`config.mk`:
```
export PLATFORM = asap7
export DESIGN_NAME = dm_operand_loader
export DESIGN_NICKNAME = d
export VERILOG_FILES = /design/src/rtl/dm_operand_loader.sv
export SDC_FILE = /design/constraint.sdc
export NUM_CORES = 1
export LEC_CHECK = 0
export ABC_AREA = 1
export ABC_CLOCK_PERIOD_IN_PS = 405
export BUFFER_PORTS_ARGS = -buffer_cell BUFx2_ASAP7_75t_R
export CAP_MARGIN = 15
export CORE_MARGIN = 1
export CORE_UTILIZATION = 54
export CORNER = WC
export CTS_BUF_LIST = BUFx8_ASAP7_75t_R
export DETAILED_ROUTE_END_ITERATION = 12
export PLACE_DENSITY = 0.8
export SYNTH_ARGS = -nofsm -noshare
export SYNTH_HDL_FRONTEND = slang
export SYNTH_SLANG_ARGS = --single-unit
```
`constraint.sdc`:
```
# times in ps, capacitances in fF
create_clock -name clk -period 405 [get_ports clk]
set_clock_uncertainty 20 [all_clocks]
set_input_delay 60.75 -clock clk [delete_from_list [all_inputs] [get_ports clk]]
set_output_delay 60.75 -clock clk [all_outputs]
set_load 1 [all_outputs]
```
`src/rtl/dm_operand_loader.sv`:
```
// -----------------------------------------------------------------------------
// dm_operand_loader
//
// Purpose:
//   Loads two 4-bit switch operands into a CPU data memory and supervises one
//   CPU run. A debounced press of btn_go captures sw_a/sw_b. The block then
//   writes A and B to data memory on two consecutive cycles and releases the
//   CPU. It waits for cpu_done, or gives up after TIMEOUT run cycles, and
//   reports the outcome in DONE.
//
// Ports:
//   clk          in   1   rising-edge clock
//   rst          in   1   synchronous active-low reset
//   sw_a         in   4   operand A switches {a4,a3,a2,a1}
//   sw_b         in   4   operand B switches {b4,b3,b2,b1}
//   btn_go       in   1   raw asynchronous start button, active-high
//   cpu_done     in   1   CPU finished storing its result (level or pulse)
//   dm_we        out  1   data-memory write strobe, one cycle per word
//   dm_addr      out  7   data-memory word address
//   dm_wdata     out  32  data-memory write data (operand zero-extended)
//   cpu_run      out  1   1 = CPU released, 0 = CPU held in reset
//   busy         out  1   high in WRITE_A, WRITE_B, RUN
//   result_valid out  1   high in DONE after a normal completion
//   timeout_err  out  1   high in DONE after a timed-out run
//   dbg_state_o  out  3   current FSM state, for observation only
//
// Handshake: there is no back-pressure. Each dm_we cycle is one accepted word.
// cpu_done is sampled only while in RUN. Any go pulse seen outside IDLE/DONE
// is dropped, not held over.
// -----------------------------------------------------------------------------
module dm_operand_loader #(
    parameter logic [15:0] DB_LIMIT = 16'd50000,
    parameter logic [23:0] TIMEOUT  = 24'd1000000,
    parameter logic [6:0]  A_ADDR   = 7'd0,
    parameter logic [6:0]  B_ADDR   = 7'd1
) (
    input  logic        clk,
    input  logic        rst,
    input  logic [3:0]  sw_a,
    input  logic [3:0]  sw_b,
    input  logic        btn_go,
    input  logic        cpu_done,
    output logic        dm_we,
    output logic [6:0]  dm_addr,
    output logic [31:0] dm_wdata,
    output logic        cpu_run,
    output logic        busy,
    output logic        result_valid,
    output logic        timeout_err,
    output logic [2:0]  dbg_state_o
);

    localparam logic [2:0] S_IDLE    = 3'd0;
    localparam logic [2:0] S_WRITE_A = 3'd1;
    localparam logic [2:0] S_WRITE_B = 3'd2;
    localparam logic [2:0] S_RUN     = 3'd3;
    localparam logic [2:0] S_DONE    = 3'd4;

    // ------------------------------------------------------------------
    // Button path: 2-flop synchronizer, debouncer, rising-edge detector
    // ------------------------------------------------------------------
    logic        sync1_q, sync2_q;
    logic        db_level_q, db_level_d;
    logic [15:0] db_cnt_q, db_cnt_d;
    logic        go_q, go_d;

    // The counter runs only while the synchronized level disagrees with the
    // accepted level. Any cycle of agreement (a bounce back) restarts it.
    always_comb begin
        db_level_d = db_level_q;
        db_cnt_d   = '0;
        if (sync2_q != db_level_q) begin
            if (db_cnt_q >= DB_LIMIT - 16'd1) begin
                db_level_d = sync2_q;
            end else begin
                db_cnt_d = db_cnt_q + 16'd1;
            end
        end
    end

    // A go pulse fires only on the accepted 0->1 change. Release is silent.
    assign go_d = db_level_d & ~db_level_q;

    always_ff @(posedge clk) begin
        if (!rst) begin
            sync1_q    <= 1'b0;
            sync2_q    <= 1'b0;
            db_level_q <= 1'b0;
            db_cnt_q   <= '0;
            go_q       <= 1'b0;
        end else begin
            sync1_q    <= btn_go;
            sync2_q    <= sync1_q;
            db_level_q <= db_level_d;
            db_cnt_q   <= db_cnt_d;
            go_q       <= go_d;
        end
    end

    // ------------------------------------------------------------------
    // Control FSM
    // ------------------------------------------------------------------
    logic [2:0]  state_q, state_d;
    logic [3:0]  op_a_q, op_a_d;
    logic [3:0]  op_b_q, op_b_d;
    logic [23:0] run_cnt_q, run_cnt_d;
    logic        result_valid_q, result_valid_d;
    logic        timeout_err_q, timeout_err_d;

    always_comb begin
        state_d        = state_q;
        op_a_d         = op_a_q;
        op_b_d         = op_b_q;
        run_cnt_d      = run_cnt_q;
        result_valid_d = result_valid_q;
        timeout_err_d  = timeout_err_q;
        case (state_q)
            S_IDLE, S_DONE: begin
                if (go_q) begin
                    // The switches are static while the operator presses the
                    // button, so they are captured directly without a synchronizer.
                    op_a_d         = sw_a;
                    op_b_d         = sw_b;
                    result_valid_d = 1'b0;
                    timeout_err_d  = 1'b0;
                    state_d        = S_WRITE_A;
                end
            end
            S_WRITE_A: state_d = S_WRITE_B;
            S_WRITE_B: begin
                run_cnt_d = '0;
                state_d   = S_RUN;
            end
            S_RUN: begin
                // cpu_done is tested first, so it wins on the timeout cycle.
                if (cpu_done) begin
                    result_valid_d = 1'b1;
                    state_d        = S_DONE;
                end else if (run_cnt_q == TIMEOUT - 24'd1) begin
                    timeout_err_d = 1'b1;
                    state_d       = S_DONE;
                end else begin
                    run_cnt_d = run_cnt_q + 24'd1;
                end
            end
            default: state_d = S_IDLE;
        endcase
    end

    // ------------------------------------------------------------------
    // Registered outputs, decoded from the next state so each one is a
    // flop output and is valid in the same cycle as the state it belongs to.
    // ------------------------------------------------------------------
    logic        dm_we_q, dm_we_d;
    logic [6:0]  dm_addr_q, dm_addr_d;
    logic [31:0] dm_wdata_q, dm_wdata_d;
    logic        cpu_run_q, cpu_run_d;
    logic        busy_q, busy_d;

    always_comb begin
        dm_we_d    = 1'b0;
        dm_addr_d  = '0;
        dm_wdata_d = '0;
        case (state_d)
            S_WRITE_A: begin
                dm_we_d    = 1'b1;
                dm_addr_d  = A_ADDR;
                dm_wdata_d = {28'd0, op_a_d};
            end
            S_WRITE_B: begin
                dm_we_d    = 1'b1;
                dm_addr_d  = B_ADDR;
                dm_wdata_d = {28'd0, op_b_d};
            end
            default: begin
                dm_we_d    = 1'b0;
                dm_addr_d  = '0;
                dm_wdata_d = '0;
            end
        endcase
        cpu_run_d = (state_d == S_RUN);
        busy_d    = (state_d == S_WRITE_A) || (state_d == S_WRITE_B) || (state_d == S_RUN);
    end

    always_ff @(posedge clk) begin
        if (!rst) begin
            state_q        <= S_IDLE;
            op_a_q         <= '0;
            op_b_q         <= '0;
            run_cnt_q      <= '0;
            result_valid_q <= 1'b0;
            timeout_err_q  <= 1'b0;
            dm_we_q        <= 1'b0;
            dm_addr_q      <= '0;
            dm_wdata_q     <= '0;
            cpu_run_q      <= 1'b0;
            busy_q         <= 1'b0;
        end else begin
            state_q        <= state_d;
            op_a_q         <= op_a_d;
            op_b_q         <= op_b_d;
            run_cnt_q      <= run_cnt_d;
            result_valid_q <= result_valid_d;
            timeout_err_q  <= timeout_err_d;
            dm_we_q        <= dm_we_d;
            dm_addr_q      <= dm_addr_d;
            dm_wdata_q     <= dm_wdata_d;
            cpu_run_q      <= cpu_run_d;
            busy_q         <= busy_d;
        end
    end

    assign dm_we        = dm_we_q;
    assign dm_addr      = dm_addr_q;
    assign dm_wdata     = dm_wdata_q;
    assign cpu_run      = cpu_run_q;
    assign busy         = busy_q;
    assign result_valid = result_valid_q;
    assign timeout_err  = timeout_err_q;
    assign dbg_state_o  = state_q;

endmodule
```
`asap7_excerpts/config.mk`:
```
# Some lines of asap7/config.mk
# A value set with ?= is a default, which the design's own settings replace.
export DONT_USE_CELLS          = *x1p*_ASAP7* *xp*_ASAP7*
export DONT_USE_CELLS          += SDF* ICG*
export IO_PLACER_H             ?= M4
export IO_PLACER_V             ?= M5
export PLACE_DENSITY ?= 0.60
export MIN_ROUTING_LAYER       ?= M2
export MIN_CLK_ROUTING_LAYER   ?= M4
export MAX_ROUTING_LAYER       ?= M7
```
`asap7_excerpts/tech.lef`:
```
# Some lines of asap7/lef/asap7_tech_1x_201209.lef
LAYER M2
  TYPE ROUTING ;
  DIRECTION HORIZONTAL ;
  WIDTH 0.018 ;
  PITCH 0.045 0.036 ;
END M2
LAYER M3
  TYPE ROUTING ;
  DIRECTION VERTICAL ;
  PITCH 0.036 ;
  WIDTH 0.018 ;
END M3
LAYER M4
  TYPE ROUTING ;
  DIRECTION HORIZONTAL ;
  PITCH 0.048 ;
  WIDTH 0.024 ;
END M4
LAYER M5
  TYPE ROUTING ;
  DIRECTION VERTICAL ;
  PITCH 0.048 ;
  WIDTH 0.024 ;
END M5
LAYER M6
  TYPE ROUTING ;
  DIRECTION HORIZONTAL ;
  PITCH 0.064 ;
  WIDTH 0.032 ;
END M6
LAYER M7
  TYPE ROUTING ;
  DIRECTION VERTICAL ;
  PITCH 0.064 ;
  WIDTH 0.032 ;
  TYPE ROUTING ;
  DIRECTION VERTICAL ;
END M7
# Some lines of asap7/lef/asap7sc7p5t_28_R_1x_220121a.lef
SITE asap7sc7p5t
  CLASS CORE ;
  SIZE 0.054 BY 0.270 ;
END asap7sc7p5t
```
`asap7_excerpts/setRC.tcl`:
```
# Some lines of asap7/setRC.tcl
# Resistance in kohm and capacitance in fF, per um of wire. Final timing uses extracted values instead.
set_layer_rc -layer M2 -resistance 4.62311E-02 -capacitance 1.84542E-01
set_layer_rc -layer M3 -resistance 3.63251E-02 -capacitance 1.53955E-01
set_layer_rc -layer M4 -resistance 2.03083E-02 -capacitance 1.89434E-01
set_layer_rc -layer M5 -resistance 1.93005E-02 -capacitance 1.71593E-01
set_layer_rc -layer M6 -resistance 1.18619E-02 -capacitance 1.76146E-01
set_layer_rc -layer M7 -resistance 1.25311E-02 -capacitance 1.47030E-01
set_wire_rc -signal -resistance 3.23151E-02 -capacitance 1.73323E-01
set_wire_rc -clock -resistance 5.13971E-02 -capacitance 1.44549E-01
```
`asap7_excerpts/cells.lib`:
```
/* An excerpt, not the whole library; the values are those that the flow read. It holds, for a
   selection of cell families, the type with the most total area after synthesis. Some cells of the
   worst setup path after synthesis are included. Some of that path's arcs have their delay table,
   in full. Units and nominal conditions, the same in each file, are given once. Everything else is
   left out. */
/* asap7/lib/NLDM/asap7sc7p5t_AO_RVT_SS_nldm_211120.lib.gz */
library (asap7sc7p5t_AO_RVT_SS_nldm_211120) {
  delay_model : table_lookup;
  capacitive_load_unit (1,ff);
  leakage_power_unit : "1pW";
  time_unit : "1ps";
  voltage_unit : "1V";
  nom_temperature : 100;
  nom_voltage : 0.63;
  operating_conditions (PVT_0P63V_100C) {
    process : 1;
    temperature : 100;
    voltage : 0.63;
  }
  cell (AOI21x1_ASAP7_75t_R) {
    area : 0.11664;
    leakage_power () {
      value : 1808.77;
    }
    pin (Y) {
      direction : output;
      function : "(!A1 * !B) + (!A2 * !B)";
      max_capacitance : 23.04;
    }
    pin (A1) {
      direction : input;
      capacitance : 1.02945;
      rise_capacitance : 1.02081;
      fall_capacitance : 1.02945;
    }
    pin (A2) {
      direction : input;
      capacitance : 0.885352;
      rise_capacitance : 0.885352;
      fall_capacitance : 0.883103;
    }
    pin (B) {
      direction : input;
      capacitance : 1.06635;
      rise_capacitance : 1.06635;
      fall_capacitance : 1.06424;
    }
  }
}
/* asap7/lib/NLDM/asap7sc7p5t_SEQ_RVT_SS_nldm_220123.lib */
library (asap7sc7p5t_SEQ_RVT_SS_nldm_220123) {
  lu_table_template (delay_template_7x7) {
    variable_1 : input_net_transition;
    variable_2 : total_output_net_capacitance;
  }
  cell (DFFHQNx1_ASAP7_75t_R) {
    area : 0.2916;
    leakage_power () {
      value : 3148.24;
    }
    pin (QN) {
      direction : output;
      function : "IQN";
      max_capacitance : 46.08;
      timing () {
        related_pin : "CLK";
        timing_sense : non_unate;
        timing_type : rising_edge;
        cell_rise (delay_template_7x7) {
          index_1 ("5, 10, 20, 40, 80, 160, 320");
          index_2 ("0.72, 1.44, 2.88, 5.76, 11.52, 23.04, 46.08");
          values ( \
            "68.8935, 76.5347, 89.0468, 110.158, 148.157, 222.098, 369.315", \
            "70.7005, 78.3365, 90.8545, 111.962, 149.964, 223.905, 371.122", \
            "74.3807, 82.0118, 94.5251, 115.641, 153.635, 227.579, 374.803", \
            "81.1795, 88.81, 101.323, 122.435, 160.434, 234.392, 381.591", \
            "91.51, 99.1698, 111.686, 132.8, 170.79, 244.732, 391.961", \
            "106.218, 113.873, 126.389, 147.51, 185.513, 259.439, 406.666", \
            "126.752, 134.408, 146.944, 168.06, 206.058, 280.033, 427.459" \
          );
        }
      }
    }
    pin (CLK) {
      direction : input;
      capacitance : 0.446638;
      rise_capacitance : 0.446567;
      fall_capacitance : 0.446638;
    }
    pin (D) {
      direction : input;
      capacitance : 0.524726;
      rise_capacitance : 0.524726;
      fall_capacitance : 0.518657;
    }
    ff (IQN,IQNN) {
      clocked_on : "CLK";
      next_state : "!D";
    }
  }
}
/* asap7/lib/NLDM/asap7sc7p5t_SIMPLE_RVT_SS_nldm_211120.lib.gz */
library (asap7sc7p5t_SIMPLE_RVT_SS_nldm_211120) {
  lu_table_template (delay_template_7x7_x1) {
    variable_1 : input_net_transition;
    variable_2 : total_output_net_capacitance;
  }
  cell (AND2x2_ASAP7_75t_R) {
    area : 0.08748;
    leakage_power () {
      value : 2258.46;
    }
    pin (Y) {
      direction : output;
      function : "(A * B)";
      max_capacitance : 92.16;
    }
    pin (A) {
      direction : input;
      capacitance : 0.447496;
      rise_capacitance : 0.447496;
      fall_capacitance : 0.437154;
    }
    pin (B) {
      direction : input;
      capacitance : 0.490388;
      rise_capacitance : 0.489888;
      fall_capacitance : 0.490388;
    }
  }
  cell (NAND2x1_ASAP7_75t_R) {
    area : 0.08748;
    leakage_power () {
      value : 1019.9;
    }
    pin (Y) {
      direction : output;
      function : "(!A) + (!B)";
      max_capacitance : 46.08;
    }
    pin (A) {
      direction : input;
      capacitance : 0.924899;
      rise_capacitance : 0.924899;
      fall_capacitance : 0.89242;
    }
    pin (B) {
      direction : input;
      capacitance : 0.924444;
      rise_capacitance : 0.924352;
      fall_capacitance : 0.924444;
    }
  }
  cell (NAND2x2_ASAP7_75t_R) {
    area : 0.1458;
    pin (Y) {
      direction : output;
      function : "(!A) + (!B)";
      max_capacitance : 92.16;
      timing () {
        related_pin : "B";
        timing_sense : negative_unate;
        timing_type : combinational;
        cell_rise (delay_template_7x7_x1) {
          index_1 ("5, 10, 20, 40, 80, 160, 320");
          index_2 ("1.44, 2.88, 5.76, 11.52, 23.04, 46.08, 92.16");
          values ( \
            "12.5531, 17.464, 26.9056, 45.491, 82.4488, 156.264, 303.832", \
            "14.2328, 19.1879, 28.5666, 47.2106, 84.1938, 158.037, 305.62", \
            "17.7064, 22.496, 32.0957, 50.7864, 87.796, 161.614, 309.143", \
            "23.2688, 29.5775, 39.4848, 58.0699, 95.0399, 168.9, 316.62", \
            "31.0298, 39.5017, 52.8463, 73.075, 109.878, 183.916, 331.318", \
            "41.5587, 53.3511, 71.7059, 99.4374, 140.659, 214.052, 361.348", \
            "56.8336, 72.1431, 97.1598, 135.037, 192.07, 276.073, 422.826" \
          );
        }
      }
    }
    pin (A) {
      direction : input;
      capacitance : 1.79122;
      rise_capacitance : 1.79122;
      fall_capacitance : 1.73033;
    }
    pin (B) {
      direction : input;
      capacitance : 1.91095;
      rise_capacitance : 1.91095;
      fall_capacitance : 1.90864;
    }
  }
  cell (NOR2x1_ASAP7_75t_R) {
    area : 0.08748;
    leakage_power () {
      value : 1352.53;
    }
    pin (Y) {
      direction : output;
      function : "(!A * !B)";
      max_capacitance : 46.08;
    }
    pin (A) {
      direction : input;
      capacitance : 0.940205;
      rise_capacitance : 0.913092;
      fall_capacitance : 0.940205;
    }
    pin (B) {
      direction : input;
      capacitance : 0.955654;
      rise_capacitance : 0.955654;
      fall_capacitance : 0.953931;
    }
  }
  cell (NOR2x2_ASAP7_75t_R) {
    area : 0.1458;
    pin (Y) {
      direction : output;
      function : "(!A * !B)";
      max_capacitance : 92.16;
      timing () {
        related_pin : "A";
        timing_sense : negative_unate;
        timing_type : combinational;
        cell_rise (delay_template_7x7_x1) {
          index_1 ("5, 10, 20, 40, 80, 160, 320");
          index_2 ("1.44, 2.88, 5.76, 11.52, 23.04, 46.08, 92.16");
          values ( \
            "13.8125, 18.4854, 27.7118, 46.0652, 82.7223, 156.005, 302.514", \
            "15.4182, 20.1236, 29.3845, 47.7705, 84.4454, 157.737, 304.25", \
            "18.1916, 22.9273, 32.2233, 50.6176, 87.362, 160.612, 307.13", \
            "21.93, 27.5243, 37.4009, 55.7783, 92.4394, 165.945, 312.416", \
            "26.4577, 33.5723, 45.5612, 66.0357, 102.86, 176.222, 322.419", \
            "30.943, 40.4362, 55.9576, 81.1861, 122.579, 196.079, 342.571", \
            "34.2007, 47.1207, 68.312, 101.041, 152.147, 235.836, 381.872" \
          );
        }
      }
    }
    pin (A) {
      direction : input;
      capacitance : 1.81013;
      rise_capacitance : 1.75854;
      fall_capacitance : 1.81013;
    }
    pin (B) {
      direction : input;
      capacitance : 1.92722;
      rise_capacitance : 1.92722;
      fall_capacitance : 1.9247;
    }
  }
}
```
Word-level counts from Yosys, hierarchy flattened
Cells that the tools add are included.
{"block": "totals", "ff_bits": 99, "in_bits": 12, "out_inout_bits": 47, "word_cells": 70}
{"block": "classes", "n_addsub": 2, "order_cmp": 1, "n_eq_ne": 14, "muxes": 22, "n_bitwise": 4, "reduce_logical": 11}
{"op": "$mux W24", "count": 2}
{"op": "$pmux W24 S2", "count": 1}
{"op": "$add A24 B1 Y24 const B", "count": 1}
{"op": "$eq A24 B20 Y1 const B", "count": 1}
{"op": "$add A16 B1 Y16 const B", "count": 1}
{"op": "$ge A16 B16 Y1 const B", "count": 1}
{"op": "$mux W4", "count": 4}
{"op": "$eq A3 B2 Y1 const B", "count": 4}
{"op": "$pmux W3 S4", "count": 1}
{"op": "$ne A2 B2 Y1 const B", "count": 5}
{"op": "$mux W3", "count": 3}
{"op": "$mux W1", "count": 8}
{"op": "$pmux W4 S2", "count": 1}
{"op": "$eq A3 B1 Y1 const B", "count": 2}
{"op": "$reduce_and A3 Y1", "count": 2}
{"op": "$pmux W1 S2", "count": 2}
{"op": "$reduce_and A4 Y1", "count": 1}
{"op": "$reduce_bool A2 Y1", "count": 2}
{"op": "$reduce_or A2 Y1", "count": 2}
{"op": "$eq A3 B3 Y1 const B", "count": 1}
{"op": "$logic_not A3 Y1", "count": 1}
{"op": "$not A1 Y1", "count": 3}
{"op": "$reduce_or A3 Y1", "count": 1}
{"op": "$logic_or A1 B1 Y1", "count": 2}
{"op": "other kinds (2)", "count": 2}

Logic depth before layout (Yosys ltp)
{"block": "depth", "ltp_word": 7, "mapped_depth": 10, "depth_no_buf": 9}

Worst setup path before layout
Ideal clock, no wire load.
{"block": "synth_path", "path_kind": "register to register", "start": "register run_cnt_q[14]", "end": "register run_cnt_q[11]", "setup_time_ps": 30.0, "arrival_time_ps": 415.0, "t_required_ps": 355.0, "slack_ps": -60.0, "path_stages_with_launch": 10, "n_path_buf": 1, "synth_period_minus_slack_ps": 465.0, "path_cell_list": "DFFHQNx1 INVx3 NAND2x1 NOR2x1 NAND3x1 OAI21x1 NAND2x2 BUFx6f AOI21x1 NOR2x2"}
{"block": "synth_between", "elab_chain_len": 3}
{"element": "start: declaration", "line": "106", "text": "logic [23:0] run_cnt_q, run_cnt_d;"}
{"element": "start signal: assignment", "line": "202", "text": "run_cnt_q <= run_cnt_d;"}
{"element": "$eq A24 B20 Y1", "line": "139", "text": "end else if (run_cnt_q == TIMEOUT - 24'd1) begin"}
{"element": "$ne A2 B2 Y1 (no source line)"}
{"element": "$reduce_and A3 Y1 (no source line)"}
No other way between the ends.
A chain may end at the register's enable or synchronous reset.

Worst setup path after layout
{"block": "layout_path", "start": "register run_cnt_q[5]", "end": "register run_cnt_q[13]"}
{"block": "layout_between", "elab_chain_len": 4}
{"element": "$add A24 B1 Y24", "line": "143", "text": "run_cnt_d = run_cnt_q + 24'd1;"}
{"element": "$mux W24", "line": "139"}
{"element": "$mux W24", "line": "136", "text": "if (cpu_done) begin"}
{"element": "$pmux W24 S2", "line": "117", "text": "case (state_q)"}
Parallel ways exist; a longest one is shown, timed or not. The select of a mux whose other input is x is not followed.

The excerpt's cells in the synthesized netlist
{"cell": "DFFHQNx1", "count": 61, "area_um2": 17.788}
{"cell": "NAND2x1", "count": 61, "area_um2": 5.336}
{"cell": "NOR2x1", "count": 59, "area_um2": 5.161}
{"cell": "AOI21x1", "count": 38, "area_um2": 4.432}
{"cell": "AND2x2", "count": 33, "area_um2": 2.887}
{"cell": "NOR2x2", "count": 7, "area_um2": 1.021}
{"cell": "NAND2x2", "count": 2, "area_um2": 0.292}
{"cell": "other types (21)", "count": 215, "area_um2": 19.289}
{"cell": "total", "count": 476, "area_um2": 56.206}

Slew, load and delay along the worst setup path after synthesis
Ideal clock, no wire load.
{"block": "synth_launch", "path_kind": "register to register", "launch_clk_at_ps": 0.0}
{"cell": "DFFHQNx1", "arc": "CLK to QN", "edges": "rise to rise", "input_slew_ps": 0.0, "fanout": 5, "output_load_fF": 5.16, "arc_delay_ps": 103.9}
{"cell": "INVx3", "arc": "A to Y", "edges": "rise to fall", "input_slew_ps": 89.1, "fanout": 3, "output_load_fF": 2.74, "arc_delay_ps": 26.7}
{"cell": "NAND2x1", "arc": "B to Y", "edges": "fall to rise", "input_slew_ps": 29.2, "fanout": 1, "output_load_fF": 0.91, "arc_delay_ps": 21.6}
{"cell": "NOR2x1", "arc": "A to Y", "edges": "rise to fall", "input_slew_ps": 38.3, "fanout": 1, "output_load_fF": 1.21, "arc_delay_ps": 26.2}
{"cell": "NAND3x1", "arc": "A to Y", "edges": "fall to rise", "input_slew_ps": 25.6, "fanout": 2, "output_load_fF": 1.45, "arc_delay_ps": 26.4}
{"cell": "OAI21x1", "arc": "A2 to Y", "edges": "rise to fall", "input_slew_ps": 40.8, "fanout": 8, "output_load_fF": 7.85, "arc_delay_ps": 51.8}
{"cell": "NAND2x2", "arc": "B to Y", "edges": "fall to rise", "input_slew_ps": 80.7, "fanout": 10, "output_load_fF": 9.62, "arc_delay_ps": 66.6}
{"cell": "BUFx6f", "arc": "A to Y", "edges": "rise to rise", "input_slew_ps": 85.9, "fanout": 10, "output_load_fF": 9.13, "arc_delay_ps": 50.9}
{"cell": "AOI21x1", "arc": "A2 to Y", "edges": "rise to fall", "input_slew_ps": 29.9, "fanout": 1, "output_load_fF": 1.81, "arc_delay_ps": 22.0}
{"cell": "NOR2x2", "arc": "A to Y", "edges": "fall to rise", "input_slew_ps": 45.6, "fanout": 1, "output_load_fF": 0.52, "arc_delay_ps": 18.9}
{"block": "synth_path_end", "arrival_time_ps": 415.0, "t_required_ps": 355.0, "slack_ps": -60.0}

==> run summary <==
The initial cell density of the core is between 50% and 60%. The remaining max-slew budget at the tightest pin came out at around three fifths. The number of clock buffers added by TritonCTS is 9. After synthesis, the mean cell area works out to between 0.1 and 0.15 um^2.

For this block, wires on M2 add up to ~380 um. The via count of the first global-routing pass is approximately 3800. The buffers plus inverters on the worst setup path is 2. The remaining antenna violation count came out at 0. The clock edge transition at the registers on the reported setup and hold paths is around 24 ps. The ratio of cells with drive above 1 in the final layout came out at between 30 and 40%.

The worst hold path belongs to the class primary input to flop. The floorplan die area came out at about 150 um^2. The clock share of power came out at between 40% and 50%.

The mean number of vias per cell is about 6. The number of clock sinks is just over 60. After the first detailed-routing iteration, the DRC count stood at 40.

The smallest clock period supported by the final layout is computed as just over 400 ps. The worst setup path is launched from a flop. The share of the clock period used by the worst path after layout came out at 101.1%. The share of total power dissipated in sequential elements is 49.7%. The M3 routed wirelength is 513 um.

The final net count came out at approximately 590. The sequential cells in the finished layout cover a total of ~18 um^2. The startpoint-to-endpoint class of the critical path is flop to flop. Pin placement for this block handled slightly below 60 I/O pins. The cell-internal power came out at roughly 0.22 mW. The final setup violation count is 7. After detailed routing, the M4 layer carries about 60 um of wire. The highest layer touched by signal routing is M5. The count of filler cells inserted in the layout is 529. The maximum frequency from static timing analysis came out at between 2000 and 2500 MHz. Once layout is done, the placed cells without fillers occupy slightly below 70 um^2. The clock tree from TritonCTS is built. The core box area is a little over 100 um^2. The area of the mapped netlist came out at between 50 and 60 um^2.

The async set or reset register ratio after synthesis is 0%. Clock tree synthesis selected as its root buffer the cell BUFx8_ASAP7_75t_R. Sorting the synthesized cells by how often they occur yields DFFHQNx1_ASAP7_75t_R (61), NAND2x1_ASAP7_75t_R (61), INVx1_ASAP7_75t_R (59), NOR2x1_ASAP7_75t_R (59), BUFx2_ASAP7_75t_R (39).

The number of max-capacitance violations reported came out at 0. The gate count of the mapped netlist came out at approximately 480. The global placement routability congestion came out at around 0.55. Traced cell by cell, the critical path runs through BUFx3 -> NOR2x1 -> BUFx2 -> NAND2x1 -> NOR2x1 -> NAND2x2 -> OR2x2 -> AOI21x1 -> NAND2x1 -> AOI21x1. For this run, the slowest stage of the critical path takes ~94 ps.

For this design, the slowest cell found on the critical path is DFFHQNx1_ASAP7_75t_R. Dividing the detail-routed wire length by the instance count gives 1.518 um. The floorplan step set the die width to 12.20 um. STA classifies the critical path endpoint as a flop.

The global route total overflow came out at 0. The number of rows created at floorplan is 37. Summed over all instances, the cell type with the most area after synthesis is DFFHQNx1_ASAP7_75t_R. The core utilization of the finished layout is 67.09%.

The height of the chip came out at approximately 12 um. IR analysis of the VDD net gives a maximum drop of between 2 and 2.5 mV. The number of DRC violations after detailed routing came out at 0.

Wires add up to approximately 1000 um. The total instance count after detailed placement is between 600 and 700. For the worst setup path, the data required time is 436 ps. Along the worst path, the maximum fanout reaches 4.

The hold violation total from the final report is 0. The count of yosys warnings during synthesis came out at 1. The relative contribution of combinational cells to total power came out at between 3 and 4%.

In the synthesized netlist the dominant register cell turns out to be DFFHQNx1_ASAP7_75t_R. The flow ran to the end, but the final reports show violations. The clock tree synthesis step divided the H-tree into 3 levels. Grouping stages by cell kind, the critical path spends the most delay in simple AND/OR/NAND/NOR gates.

The placed wire-length estimate after detailed placement came out at between 700 and 800 um. The final reports fail on negative setup slack. Final hold analysis gives a worst-case slack of a little over 7 ps. Ranked by total cell area, the synthesized netlist is headed by DFFHQNx1_ASAP7_75t_R (32%), NAND2x1_ASAP7_75t_R (9.5%), NOR2x1_ASAP7_75t_R (9.2%). Data arrives at the worst endpoint at roughly 440 ps. The number of standard cells in the layout, taps in and fillers out is 660.

The quantity of I/O buffers inserted on ports came out at 24. The cell leakage power came out at approximately 900 nW. After synthesis the netlist holds a flip-flop and latch count of slightly above 60.

The total power density per cell area came out at 4177 mW/mm^2. The area added between synthesis and finish came out at 21.06%. The placed instances occupy a cell area of ~64 um^2.

The transition at the pin with the smallest max-transition slack is around 120 ps. The area share of the leading cell type in the synthesized netlist is about a third. The maximum number of pins on one net before global-route repair came out at 13. The first global-routing pass estimated ~1600 um of wire. The total number of vias came out at a little under 4000.

Setup slack on the critical path of the routed design comes to -4.517 ps. The count of antenna diodes in the layout came out at 0. The number of iterations in the first detailed-routing pass is 4.

The buffer levels on the longest clock path came out at 2. The clock reaches the later pin of the worst-skew pair after 76 ps. The final-report max-slew violation count came out at 0. The total track usage is approximately 8.3%. The combined area of the multi-input logic cells is approximately 33 um^2.

The share of the yosys chip area belonging to registers came out at about a third. The analysis attributes to net switching a power of approximately 0.064 mW. The number of distinct standard cells referenced by the synthesized netlist is 28. The switching share of power came out at between 20 and 25%. Setup repair after global routing could not meet its margin everywhere.
## layer usage
layer | GRT usage, % | vias up
M4 | 2.165 | 56
M5 | 2.819 | 0
M6 | 0 | 0
M7 | 0 | -
M3 | 17.45 | 175
M1 | - | 1631
M2 | 17.79 | 2039
## through the flow
stage | setup TNS, ps | power, mW | setup WS, ps
2_1_floorplan | -1323 | 0.1570 | -59.70
3_3_place_gp | -3.203 | 0.1551 | -2.053
3_5_place_dp | -30.74 | 0.1552 | -11.52
4_1_cts | -3.822 | 0.2844 | -2.364
5_1_grt | -178.0 | 0.2907 | -15.98
6_report | -15.40 | 0.2843 | -4.517
## layout make-up
type / instances / area share, %
multi-input cells: 305 / 48.08
flip-flops and latches: 61 / 26.14
repair buffers: 106 / 12.66
inverters: 64 / 4.328
well taps: 74 / 3.171
clock buffers: 11 / 2.828
tie cells: 34 / 2.186
clock inverters: 5 / 0.6000
## power by group through the flow
| stage | Combinational, mW | Sequential (mW) | Clock [mW] |
|---|---|---|---|
| 6_report | 0.00973 | 0.141 | 0.133 |
| 3_5_place_dp | 0.00915 | 0.146 | 0 |
| 2_1_floorplan | 0.0110 | 0.146 | 0 |
| 3_3_place_gp | 0.00907 | 0.146 | 0 |
| 4_1_cts | 0.00930 | 0.141 | 0.134 |
| 5_1_grt | 0.0104 | 0.141 | 0.139 |
## layout by cell type (no fill, tap or decap), types with 11 or more instances in the layout
cell type,netlist,routed
BUFx2_ASAP7_75t_R,39,81
DFFHQNx1_ASAP7_75t_R,61,61
INVx1_ASAP7_75t_R,59,59
NOR2x1_ASAP7_75t_R,59,58
NAND2x1_ASAP7_75t_R,61,46
AOI21x1_ASAP7_75t_R,38,38
TIELOx1_ASAP7_75t_R,1,34
AND2x2_ASAP7_75t_R,33,32
AO21x1_ASAP7_75t_R,18,18
NAND2x2_ASAP7_75t_R,2,17
AND3x1_ASAP7_75t_R,16,16
NAND3x1_ASAP7_75t_R,16,16
OAI21x1_ASAP7_75t_R,16,16
BUFx3_ASAP7_75t_R,0,15
BUFx8_ASAP7_75t_R,0,11
## worst register-to-register path, stage by stage (launching register included)
cell                  delay (ps)
DFFHQNx1_ASAP7_75t_R          94
BUFx3_ASAP7_75t_R             42
NOR2x1_ASAP7_75t_R            29
BUFx2_ASAP7_75t_R             36
NAND2x1_ASAP7_75t_R           15
NOR2x1_ASAP7_75t_R            23
NAND2x2_ASAP7_75t_R           25
OR2x2_ASAP7_75t_R             43
AOI21x1_ASAP7_75t_R           20
NAND2x1_ASAP7_75t_R           19
AOI21x1_ASAP7_75t_R           19
## sequential cells by signal (all words and copies together), names as in the netlist
register	flops
run_cnt_q	24
db_cnt_q	16
dm_wdata	4
op_b_q	4
dbg_state_o	3
busy	1
cpu_run	1
db_level_q	1
dm_addr	1
dm_we	1
go_q	1
result_valid	1
sync1_q	1
sync2_q	1
timeout_err	1
## cells by family after synthesis
family / count (synthesis) / share of synthesized area (%)
and+or+nand+nor: 215 / 37.87
buffers and inverters: 109 / 12.06
AOI/OAI and AO/OA: 81 / 15.77
DFF: 61 / 31.65
xor gates and xnor gates: 9 / 2.568
other: 1 / 0.07782
## repair_timing
item                       in CTS  in global routing
pin swaps                       1                 14
hold endpoints to repair        1                  0
setup buffers                   2                 13
setup endpoints to repair       6                 26
hold buffers                    1                  0
resized for setup               4                 17
gates cloned                    1                  1
## path summary, 6_finish.rpt
path	start	to	slack, ps	depth (start not counted)
worst max-delay path	run_cnt_q[5]	run_cnt_q[13]	-5	10
worst min-delay path	rst	db_level_q	7	3
worst max register to register	run_cnt_q[5]	run_cnt_q[13]	-5	10
worst min register to register	timeout_err	timeout_err	60	1
(Power assumes the default switching activity.)
